## config.mk

```make
export PLATFORM = ihp-sg13g2
export DESIGN_NAME = cordic_byte_frame_adapter_flat
export DESIGN_NICKNAME = d
export VERILOG_FILES = /design/src/rtl/cordic_byte_frame_adapter_if.sv /design/src/rtl/cordic_byte_frame_adapter.sv /design/src/flat_wrapper.sv
export SDC_FILE = /design/constraint.sdc
export NUM_CORES = 1
export LEC_CHECK = 0
export CORE_AREA = 20 20 119 195
export DETAILED_ROUTE_END_ITERATION = 12
export DIE_AREA = 0 0 139 215
export DONT_BUFFER_PORTS = 1
export PLACE_DENSITY = 0.78
export REMOVE_ABC_BUFFERS = 1
export SYNTH_ARGS = -nofsm -noshare
export SYNTH_HDL_FRONTEND = slang
export SYNTH_SLANG_ARGS = --single-unit
```

## constraint.sdc

```tcl
create_clock -name clk -period 1.91 [get_ports clk]
set_input_delay 0.382 -clock clk [delete_from_list [all_inputs] [get_ports clk]]
set_output_delay 0.382 -clock clk [all_outputs]
set_load 0.01 [all_outputs]
```

## src/rtl/cordic_byte_frame_adapter_if.sv

```systemverilog
// Byte-pin, CORDIC request and result signals of the byte frame adapter.
// The slave modport is the adapter; the master modport is its environment.
interface cordic_byte_frame_adapter_if #(
  parameter int DATA_W = 16,
  parameter int N_IN   = 2,
  parameter int RES_W  = 48
);
  logic [7:0]             in_data;
  logic                   in_valid;
  logic                   in_ready;
  logic [7:0]             out_data;
  logic                   out_valid;
  logic                   out_ready;
  logic [N_IN*DATA_W-1:0] req_data;
  logic                   req_mode;
  logic                   req_valid;
  logic                   req_ready;
  logic [RES_W-1:0]       rsp_data;
  logic                   rsp_valid;
  logic                   rsp_ready;
  logic                   busy;
  logic                   err;

  modport slave (
    input  in_data, in_valid, out_ready, req_ready, rsp_data, rsp_valid,
    output in_ready, out_data, out_valid, req_data, req_mode, req_valid,
           rsp_ready, busy, err
  );

  modport master (
    output in_data, in_valid, out_ready, req_ready, rsp_data, rsp_valid,
    input  in_ready, out_data, out_valid, req_data, req_mode, req_valid,
           rsp_ready, busy, err
  );
endinterface

```

## src/rtl/cordic_byte_frame_adapter.sv

```systemverilog
// Half-duplex byte-serial framing adapter in front of a parallel CORDIC core.
//
// state | meaning
// HDR   | waiting for the command byte (bit 0 = rotation mode)
// LOAD  | collecting operand bytes, operand 0 first, LSB byte first
// ISSUE | parallel request presented to the core
// WAIT  | waiting for the core result
// SEND  | serialising the result, LSB byte first
module cordic_byte_frame_adapter #(
  parameter int DATA_W  = 16,
  parameter int N_IN    = 2,
  parameter int RES_W   = 48,
  parameter int TIMEOUT = 255
) (
  input logic                    clk,
  input logic                    rst_n,
  cordic_byte_frame_adapter_if.slave bus
);
  localparam int NB_IN  = N_IN * DATA_W / 8;
  localparam int NB_OUT = RES_W / 8;
  localparam int NB_MAX = (NB_IN > NB_OUT) ? NB_IN : NB_OUT;
  localparam int BW     = (NB_MAX > 1) ? $clog2(NB_MAX) : 1;
  localparam int IW     = (TIMEOUT > 0) ? $clog2(TIMEOUT + 1) : 1;

  localparam logic [BW-1:0] IN_LAST   = BW'(NB_IN - 1);
  localparam logic [BW-1:0] OUT_LAST  = BW'(NB_OUT - 1);
  localparam logic [IW-1:0] IDLE_LAST = IW'((TIMEOUT > 0) ? TIMEOUT - 1 : 0);

  typedef enum logic [2:0] {HDR, LOAD, ISSUE, WAIT, SEND} state_t;

  state_t                 state;
  logic [BW-1:0]          bcnt;
  logic [IW-1:0]          idle;
  logic [N_IN*DATA_W-1:0] opr;
  logic [RES_W-1:0]       res;
  logic [RES_W-1:0]       res_sh;
  logic                   mode;
  logic                   in_ready_r;
  logic                   out_valid_r;
  logic [7:0]             out_data_r;
  logic                   req_valid_r;
  logic                   rsp_ready_r;
  logic                   busy_r;
  logic                   err_r;
  logic                   in_acc;

  assign in_acc = bus.in_valid && in_ready_r;
  assign res_sh = res >> 8;

  always_ff @(posedge clk or negedge rst_n) begin
    if (!rst_n) begin
      state       <= HDR;
      bcnt        <= '0;
      idle        <= '0;
      opr         <= '0;
      res         <= '0;
      mode        <= 1'b0;
      in_ready_r  <= 1'b1;
      out_valid_r <= 1'b0;
      out_data_r  <= 8'h00;
      req_valid_r <= 1'b0;
      rsp_ready_r <= 1'b0;
      busy_r      <= 1'b0;
      err_r       <= 1'b0;
    end else begin
      err_r <= 1'b0;
      case (state)
        HDR: begin
          if (in_acc) begin
            mode   <= bus.in_data[0];
            bcnt   <= '0;
            idle   <= '0;
            busy_r <= 1'b1;
            state  <= LOAD;
          end
        end
        LOAD: begin
          if (in_acc) begin
            for (int i = 0; i < NB_IN; i++) begin
              if (int'(bcnt) == i) opr[i*8 +: 8] <= bus.in_data;
            end
            idle <= '0;
            if (bcnt == IN_LAST) begin
              bcnt        <= '0;
              in_ready_r  <= 1'b0;
              req_valid_r <= 1'b1;
              state       <= ISSUE;
            end else begin
              bcnt <= bcnt + 1'b1;
            end
          end else if (TIMEOUT > 0) begin
            // A byte on the final idle cycle wins over the timeout.
            if (idle == IDLE_LAST) begin
              err_r  <= 1'b1;
              bcnt   <= '0;
              idle   <= '0;
              busy_r <= 1'b0;
              state  <= HDR;
            end else begin
              idle <= idle + 1'b1;
            end
          end
        end
        ISSUE: begin
          if (bus.req_ready) begin
            req_valid_r <= 1'b0;
            rsp_ready_r <= 1'b1;
            state       <= WAIT;
          end
        end
        WAIT: begin
          if (bus.rsp_valid) begin
            res         <= bus.rsp_data;
            out_data_r  <= bus.rsp_data[7:0];
            out_valid_r <= 1'b1;
            rsp_ready_r <= 1'b0;
            bcnt        <= '0;
            state       <= SEND;
          end
        end
        SEND: begin
          if (bus.out_ready) begin
            if (bcnt == OUT_LAST) begin
              bcnt        <= '0;
              out_valid_r <= 1'b0;
              in_ready_r  <= 1'b1;
              busy_r      <= 1'b0;
              state       <= HDR;
            end else begin
              // Next byte is loaded on the transfer edge so there is no bubble.
              bcnt       <= bcnt + 1'b1;
              res        <= res_sh;
              out_data_r <= res_sh[7:0];
            end
          end
        end
        default: state <= HDR;
      endcase
    end
  end

  assign bus.in_ready  = in_ready_r;
  assign bus.out_valid = out_valid_r;
  assign bus.out_data  = out_data_r;
  assign bus.req_valid = req_valid_r;
  assign bus.req_data  = opr;
  assign bus.req_mode  = mode;
  assign bus.rsp_ready = rsp_ready_r;
  assign bus.busy      = busy_r;
  assign bus.err       = err_r;
endmodule
```

## src/flat_wrapper.sv

```systemverilog
// flat-port wrapper written by rule: the top's interface ports become plain ports
module cordic_byte_frame_adapter_flat 
#(
  parameter int DATA_W  = 16,
  parameter int N_IN    = 2,
  parameter int RES_W   = 48,
  parameter int TIMEOUT = 255
)
  (clk, rst_n, bus_in_data, bus_in_valid, bus_out_ready, bus_req_ready, bus_rsp_data, bus_rsp_valid, bus_in_ready, bus_out_data, bus_out_valid, bus_req_data, bus_req_mode, bus_req_valid, bus_rsp_ready, bus_busy, bus_err);
  cordic_byte_frame_adapter_if #(.DATA_W(DATA_W), .N_IN(N_IN), .RES_W(RES_W)) bus_i ();
  input logic clk;
  input logic rst_n;
  input wire logic [$bits(bus_i.in_data)-1:0] bus_in_data;
  input wire logic [$bits(bus_i.in_valid)-1:0] bus_in_valid;
  input wire logic [$bits(bus_i.out_ready)-1:0] bus_out_ready;
  input wire logic [$bits(bus_i.req_ready)-1:0] bus_req_ready;
  input wire logic [$bits(bus_i.rsp_data)-1:0] bus_rsp_data;
  input wire logic [$bits(bus_i.rsp_valid)-1:0] bus_rsp_valid;
  output wire logic [$bits(bus_i.in_ready)-1:0] bus_in_ready;
  output wire logic [$bits(bus_i.out_data)-1:0] bus_out_data;
  output wire logic [$bits(bus_i.out_valid)-1:0] bus_out_valid;
  output wire logic [$bits(bus_i.req_data)-1:0] bus_req_data;
  output wire logic [$bits(bus_i.req_mode)-1:0] bus_req_mode;
  output wire logic [$bits(bus_i.req_valid)-1:0] bus_req_valid;
  output wire logic [$bits(bus_i.rsp_ready)-1:0] bus_rsp_ready;
  output wire logic [$bits(bus_i.busy)-1:0] bus_busy;
  output wire logic [$bits(bus_i.err)-1:0] bus_err;
  assign bus_i.in_data = bus_in_data;
  assign bus_i.in_valid = bus_in_valid;
  assign bus_i.out_ready = bus_out_ready;
  assign bus_i.req_ready = bus_req_ready;
  assign bus_i.rsp_data = bus_rsp_data;
  assign bus_i.rsp_valid = bus_rsp_valid;
  assign bus_in_ready = bus_i.in_ready;
  assign bus_out_data = bus_i.out_data;
  assign bus_out_valid = bus_i.out_valid;
  assign bus_req_data = bus_i.req_data;
  assign bus_req_mode = bus_i.req_mode;
  assign bus_req_valid = bus_i.req_valid;
  assign bus_rsp_ready = bus_i.rsp_ready;
  assign bus_busy = bus_i.busy;
  assign bus_err = bus_i.err;
  cordic_byte_frame_adapter #(.DATA_W(DATA_W), .N_IN(N_IN), .RES_W(RES_W), .TIMEOUT(TIMEOUT)) u_core (.clk(clk), .rst_n(rst_n), .bus(bus_i));
endmodule
```

==> results of run 1 <==
## state kept, by name, indices dropped and copies added, names as in the netlist
register / flops
u_core.bus.in_ready: 1
u_core.res: 41
u_core.bus.err: 1
u_core.idle: 8
u_core.bcnt: 3
u_core.state: 3
u_core.bus.req_mode: 1
u_core.bus.busy: 1
u_core.bus.out_valid: 1
u_core.bus.req_valid: 1
u_core.bus.out_data: 7
u_core.bus.req_data: 32
u_core.bus.rsp_ready: 1
## logic make-up (layout without fill, tap and decap cells)
| kind of cell | count (synthesis) | count (layout) | synth area share |
|---|---|---|---|
| flops | 101 | 101 | 0.5608 |
| simple gates | 100 | 100 | 0.1022 |
| mux | 98 | 98 | 0.2015 |
| buf+inv | 57 | 80 | 0.06663 |
| compound gates | 52 | 52 | 0.05571 |
| xor+xnor | 8 | 8 | 0.01316 |
## per-layer routing
layer,vias to the layer above,track usage,share of wire
Metal2,1391,0.2050,0.57
Metal5,-,0,0
Metal1,1541,-,-
Metal3,60,0.09829,0.40
Metal4,0,0.0009497,0.024
## through the flow
stage	hold slack (ns)	cell area, µm²
2_1_floorplan	0.2794	8341
3_3_place_gp	0.2933	8584
3_5_place_dp	0.2946	8584
4_1_cts	0.1765	9393
5_1_grt	0.1642	9393
6_report	0.1876	9393
## where the power goes
part | internal (µW) | switching [µW]
Sequential | 4030 | 443
Clock | 1270 | 629
Combinational | 618 | 482
## synth_stat cells
master / instances / share of area
dfrbpq_1: 101 / 0.56
mux2_1: 98 / 0.20
nor2_1: 35 / 0.029
a21oi_1: 24 / 0.025
o21ai_1: 21 / 0.022
inv_1: 18 / 0.011
nand2_1: 16 / 0.013
buf_2: 15 / 0.015
buf_1: 13 / 0.011
nand3_1: 12 / 0.012
xnor2_1: 8 / 0.013
nand2b_1: 7 / 0.0072
buf_8: 5 / 0.013
nor3_1: 5 / 0.0051
a21o_1: 4 / 0.0058
nand3b_1: 4 / 0.0058
nor4_1: 4 / 0.0049
a22oi_1: 3 / 0.0037
buf_4: 3 / 0.0049
buf_16: 2 / 0.010
nor2_2: 2 / 0.0025
nor2b_1: 2 / 0.0021
nor2b_2: 2 / 0.0029
nor4_2: 2 / 0.0049
and2_1: 1 / 0.0010
and3_1: 1 / 0.0014
and4_1: 1 / 0.0016
inv_2: 1 / 0.00082
nand2_2: 1 / 0.0012
nand4_1: 1 / 0.0012
nor3_2: 1 / 0.0019
or2_1: 1 / 0.0010
or3_1: 1 / 0.0014
or4_1: 1 / 0.0016
## worst max path at each step
stage,slack (ns),from,to
2_1_floorplan,0.04,bus_rsp_valid,u_core.bus.out_data[0]
3_3_place_gp,0.42,bus_in_valid,u_core.bus.req_data[4]
3_5_place_dp,0.35,bus_in_valid,u_core.bus.req_data[1]
4_1_cts,0.35,u_core.state[1],u_core.res[37]
5_1_grt,0.18,u_core.state[1],u_core.res[37]
6_report,0.36,u_core.state[1],u_core.res[37]
## area by class of cell
type	instances	area (µm²)
Clock buffer	17	749.3
Sequential cell	101	4948
Inverter	19	105.2
Clock inverter	11	59.88
Multi-Input combinational cell	258	3288
Fill cell	824	7345
Timing Repair Buffer	33	243.1
## worst max-delay path: cells and delay by family (launching register included)
family                 cells  cell delay, ns
flip-flops                 1            0.26
AO/OA/AOI/OAI              2            0.30
AND/OR/NAND/NOR            2            0.25
buffers and inverters      4            0.60
==> flow_summary.toml, run 1 <==
[route]
wl_metal3_um = 6141
vias_per_cell = 6.815
drt-total-wl_um = 15290
drc = 0
drt_iter0_drc = 159
wl_per_cell_um = 34.83
drtAntennaViolNets = 0
wl_metal2_um = 8774
wl_metal4_um = 373
vias = 2992
first_pass_iters = 4

[clock_network]
cts_buffers = 17
clock-sinks = 101
cts_setup_buffers = 0
cts_tree = "built"
root_buffer = "buf_8"
clk_pin_slew_worst_paths_ns = 0.03
insertion_delay_ns = 0.30
cts_buffer_depth = 2
hold_buffers = 0
cts_resized = 0
cts.htree.levels = 4

[global_routing]
overflow = 0
antenna_found_initial = 0
grt_usage = 0.07240
grt_pass1_vias = 3071
grt_max_degree = 102
grt_pass1_wl_um = 23120

[layout]
area_delta_synth_final_pct = 6.457
post-route-util = 0.5612
nets = 492
antennaDiodeCount = 0
layout.cells.non_filler = 439
layout_commonest_cell = "dfrbpq_1"
drive_above_1_share = 0.06378
final_cell_mix = "dfrbpq_1, mux2_1, nor2_1"

[critical_path]
crit_arrival_ns = 1.71
cp-start-kind = "flip-flop"
critical_path.cell_chain = "inv_2, buf_1, nor3_2, a21o_1, buf_1, buf_1, nor2_1, a21oi_1"
slowest_stage = "dfrbpq_1"
r2r-start = "u_core.state[1]"
r2r_slack_ns = 0.36
crit_fanout = 8
regToRegEndpoint = "u_core.res[37]"
path_class = "reg -> reg"
cp_common_cell = "buf_1"
max_stage_delay_ns = 0.26
ff2ff_path_depth = 8
required_ns = 2.07
critPathCaptureType = "flip-flop"

[job]
cap_violations = 0

[timing]
setup_ws_ns = 0.3597
worst_slew_pin_slew_ns = 0.3550
fin_skew_ns = 0.004877
drv_fanout = 1
relSlewSlack = 0.8584
finalCritPeriodShare = 0.8117
hold_violations = 0
max_freq_mhz = 645.0
tns_ns = 0
slew_violations = 0
setup_violations = 0
fin_crit_ns = 1.550
grt_setup_unrepaired = "no"

[placement]
post-place-ws_ns = 0.3488
hpwl_um = 11820
globalplace.congestion = 0.5257
port_buffers = 0
dp.cells = 411

[logic_synthesis]
synth_area_um2 = 8823
avgSynthCellArea_um2 = 21.21
ys_ff_latch = 101
synth.distinct_cells = 34
ys_seq_area_frac = 0.5608
synthCells = 416
yosysWarnings = 1

[die]
fp.dieH_um = 215
die_x_um = 139
io_pins = 109
core-area_um2 = 16740
tapCellCount = 0
initial_core_util = 0.5272
die_area_um2 = 29890
rows = 45

[power_and_ir_drop]
power_density_nw_per_um2 = 795.9
p_leak_uw = 0.5265
total_power_uw = 7476
ir_drop_mv = 4.724

[status]
failed_checks = "fanout limit"
outcome = "finished, violations left"

[hold_path]
hold_class = "in -> async"
No activity file was read; power rests on OpenSTA's default activity.
==> inputs of run 2 (changes only) <==
- PLACE_DENSITY: 0.78 -> 0.81
- clock period: 1.91 -> 1.4 ns (I/O delays scaled with it)
==> flow_summary.toml, run 2 (same netlist as run 1, synthesis figures left out) <==
[critical_path]
crit_fanout = 7
crit_end = "u_core.bcnt[2]"
critPathCaptureType = "flip-flop"
r2r-start = "u_core.idle[2]"
crit_arrival_ns = 1.44
cp-startpoint = "u_core.idle[2]"
ff2ff_path_depth = 5
cp-start-kind = "flip-flop"
path_class = "reg -> reg"
required_ns = 1.56
regToRegEndpoint = "u_core.bcnt[2]"
r2r_slack_ns = 0.12

[clock_network]
cts.htree.levels = 4
cts_buffers = 17
clock-sinks = 101
clk_pin_slew_worst_paths_ns = 0.03
root_buffer = "buf_8"
cts_buffer_depth = 2
insertion_delay_ns = 0.29
cts_tree = "built"

[timing]
slew_violations = 0
drv_fanout = 1
hold_violations = 0
setup_violations = 0
worst_slew_pin_slew_ns = 0.4370
fin_crit_ns = 1.281
max_freq_mhz = 780.8
finalCritPeriodShare = 0.9149
grt_setup_unrepaired = "no"
fin_skew_ns = 0.003182
relSlewSlack = 0.8257

[route]
wl_metal4_um = 263
drtAntennaViolNets = 0
wl_metal3_um = 6306
drt_iter0_drc = 156
vias_per_cell = 6.893
first_pass_iters = 4
wl_per_cell_um = 35.31
wl_metal2_um = 8999
drc = 0
vias = 3040
drt-total-wl_um = 15570

[layout]
largest_reg_flops = 41
layout_commonest_cell = "dfrbpq_1"
nets = 494
drive_above_1_share = 0.08617
area_delta_synth_final_pct = 7.321
top_register = "u_core.res"
final_cell_mix = "dfrbpq_1, mux2_1, nor2_1"
antennaDiodeCount = 0
layout.cells.non_filler = 441
post-route-util = 0.5657

[die]
die_x_um = 139
core-area_um2 = 16740
tapCellCount = 0
initial_core_util = 0.5272
fp.dieH_um = 215
rows = 45
io_pins = 109
die_area_um2 = 29890

[status]
failed_checks = "fanout limit"
outcome = "finished, violations left"

[power_and_ir_drop]
power_density_nw_per_um2 = 1080
p_leak_uw = 0.5218
ir_drop_mv = 8.313

[placement]
globalplace.congestion = 0.5192
port_buffers = 0
hpwl_um = 11860
dp.cells = 413

[global_routing]
grt_pass1_wl_um = 23440
overflow = 0
grt_pass1_vias = 3136
grt-busiest-layer = "Metal2"
globalRoutemetal2Util = 0.2054
antenna_found_initial = 0
metal4_usage = 0
grt_max_degree = 102
grt_usage = 0.07246
metal3_usage = 0.09887

[hold_path]
hold_class = "in -> async"

[job]
cap_violations = 0
## run 2: how the worst min path moves through the flow
| stage | depth (start not counted) | to | from |
|---|---|---|---|
| floorplan | 2 | u_core.res[40] | u_core.res[40] |
| global placement | 2 | u_core.res[41] | u_core.res[41] |
| detailed placement | 2 | u_core.res[36] | u_core.res[36] |
| CTS | 2 | u_core.bus.in_ready | bus_in_valid |
| global route | 2 | u_core.res[47] | bus_rsp_data[47] |
| finish | 0 | u_core.bus.req_data[14] | rst_n |
## run 2: stage by stage
| stage | hold WS, ns | setup slack, ns | cell area, µm² | power, µW | TNS (ns) |
|---|---|---|---|---|---|
| finish | 0.09254 | 0.1192 | 9469 | 10230 | 0 |
| floorplan | 0.2794 | -0.4204 | 8341 | 7160 | -19.66 |
| global route | 0.08633 | 0.01008 | 9469 | 10620 | 0 |
| global placement | 0.2925 | 0.1414 | 8657 | 7584 | 0 |
| CTS | 0.08545 | 0.06452 | 9466 | 10290 | 0 |
| detailed placement | 0.2948 | 0.05302 | 8657 | 7674 | 0 |
## run 2: layout make-up
type	instances	area [µm²]
Timing Repair Buffer	35	319.3
Clock inverter	11	59.88
Multi-Input combinational cell	258	3288
Fill cell	835	7268
Clock buffer	17	749.3
Sequential cell	101	4948
Inverter	19	105.2
## run 2: where the power goes
part	total [µW]	internal (µW)	switching, µW
registers	6100	5500	596
clock network	2590	1730	857
logic	1540	862	679
## run 2: repair_timing
| item | CTS | global route |
|---|---|---|
| endpoints found under the setup margin | 0 | 10 |
| hold buffers | 0 | 0 |
| gates resized for setup | 0 | 2 |
| setup buffers | 0 | 0 |
## run 2: worst max-delay path, stage by stage, from the launching register on
cell and delay (ns):
dfrbpq_1 0.21, nand3_1 0.23, nor4_2 0.16, o21ai_1 0.26, or4_1 0.25, o21ai_1 0.04
## run 2: metal layers
metal / up-vias / part of all wire
Metal3: 50 / 0.40
Metal5: - / 0.00019
Metal4: 2 / 0.017
Metal2: 1447 / 0.58
Metal1: 1541 / -
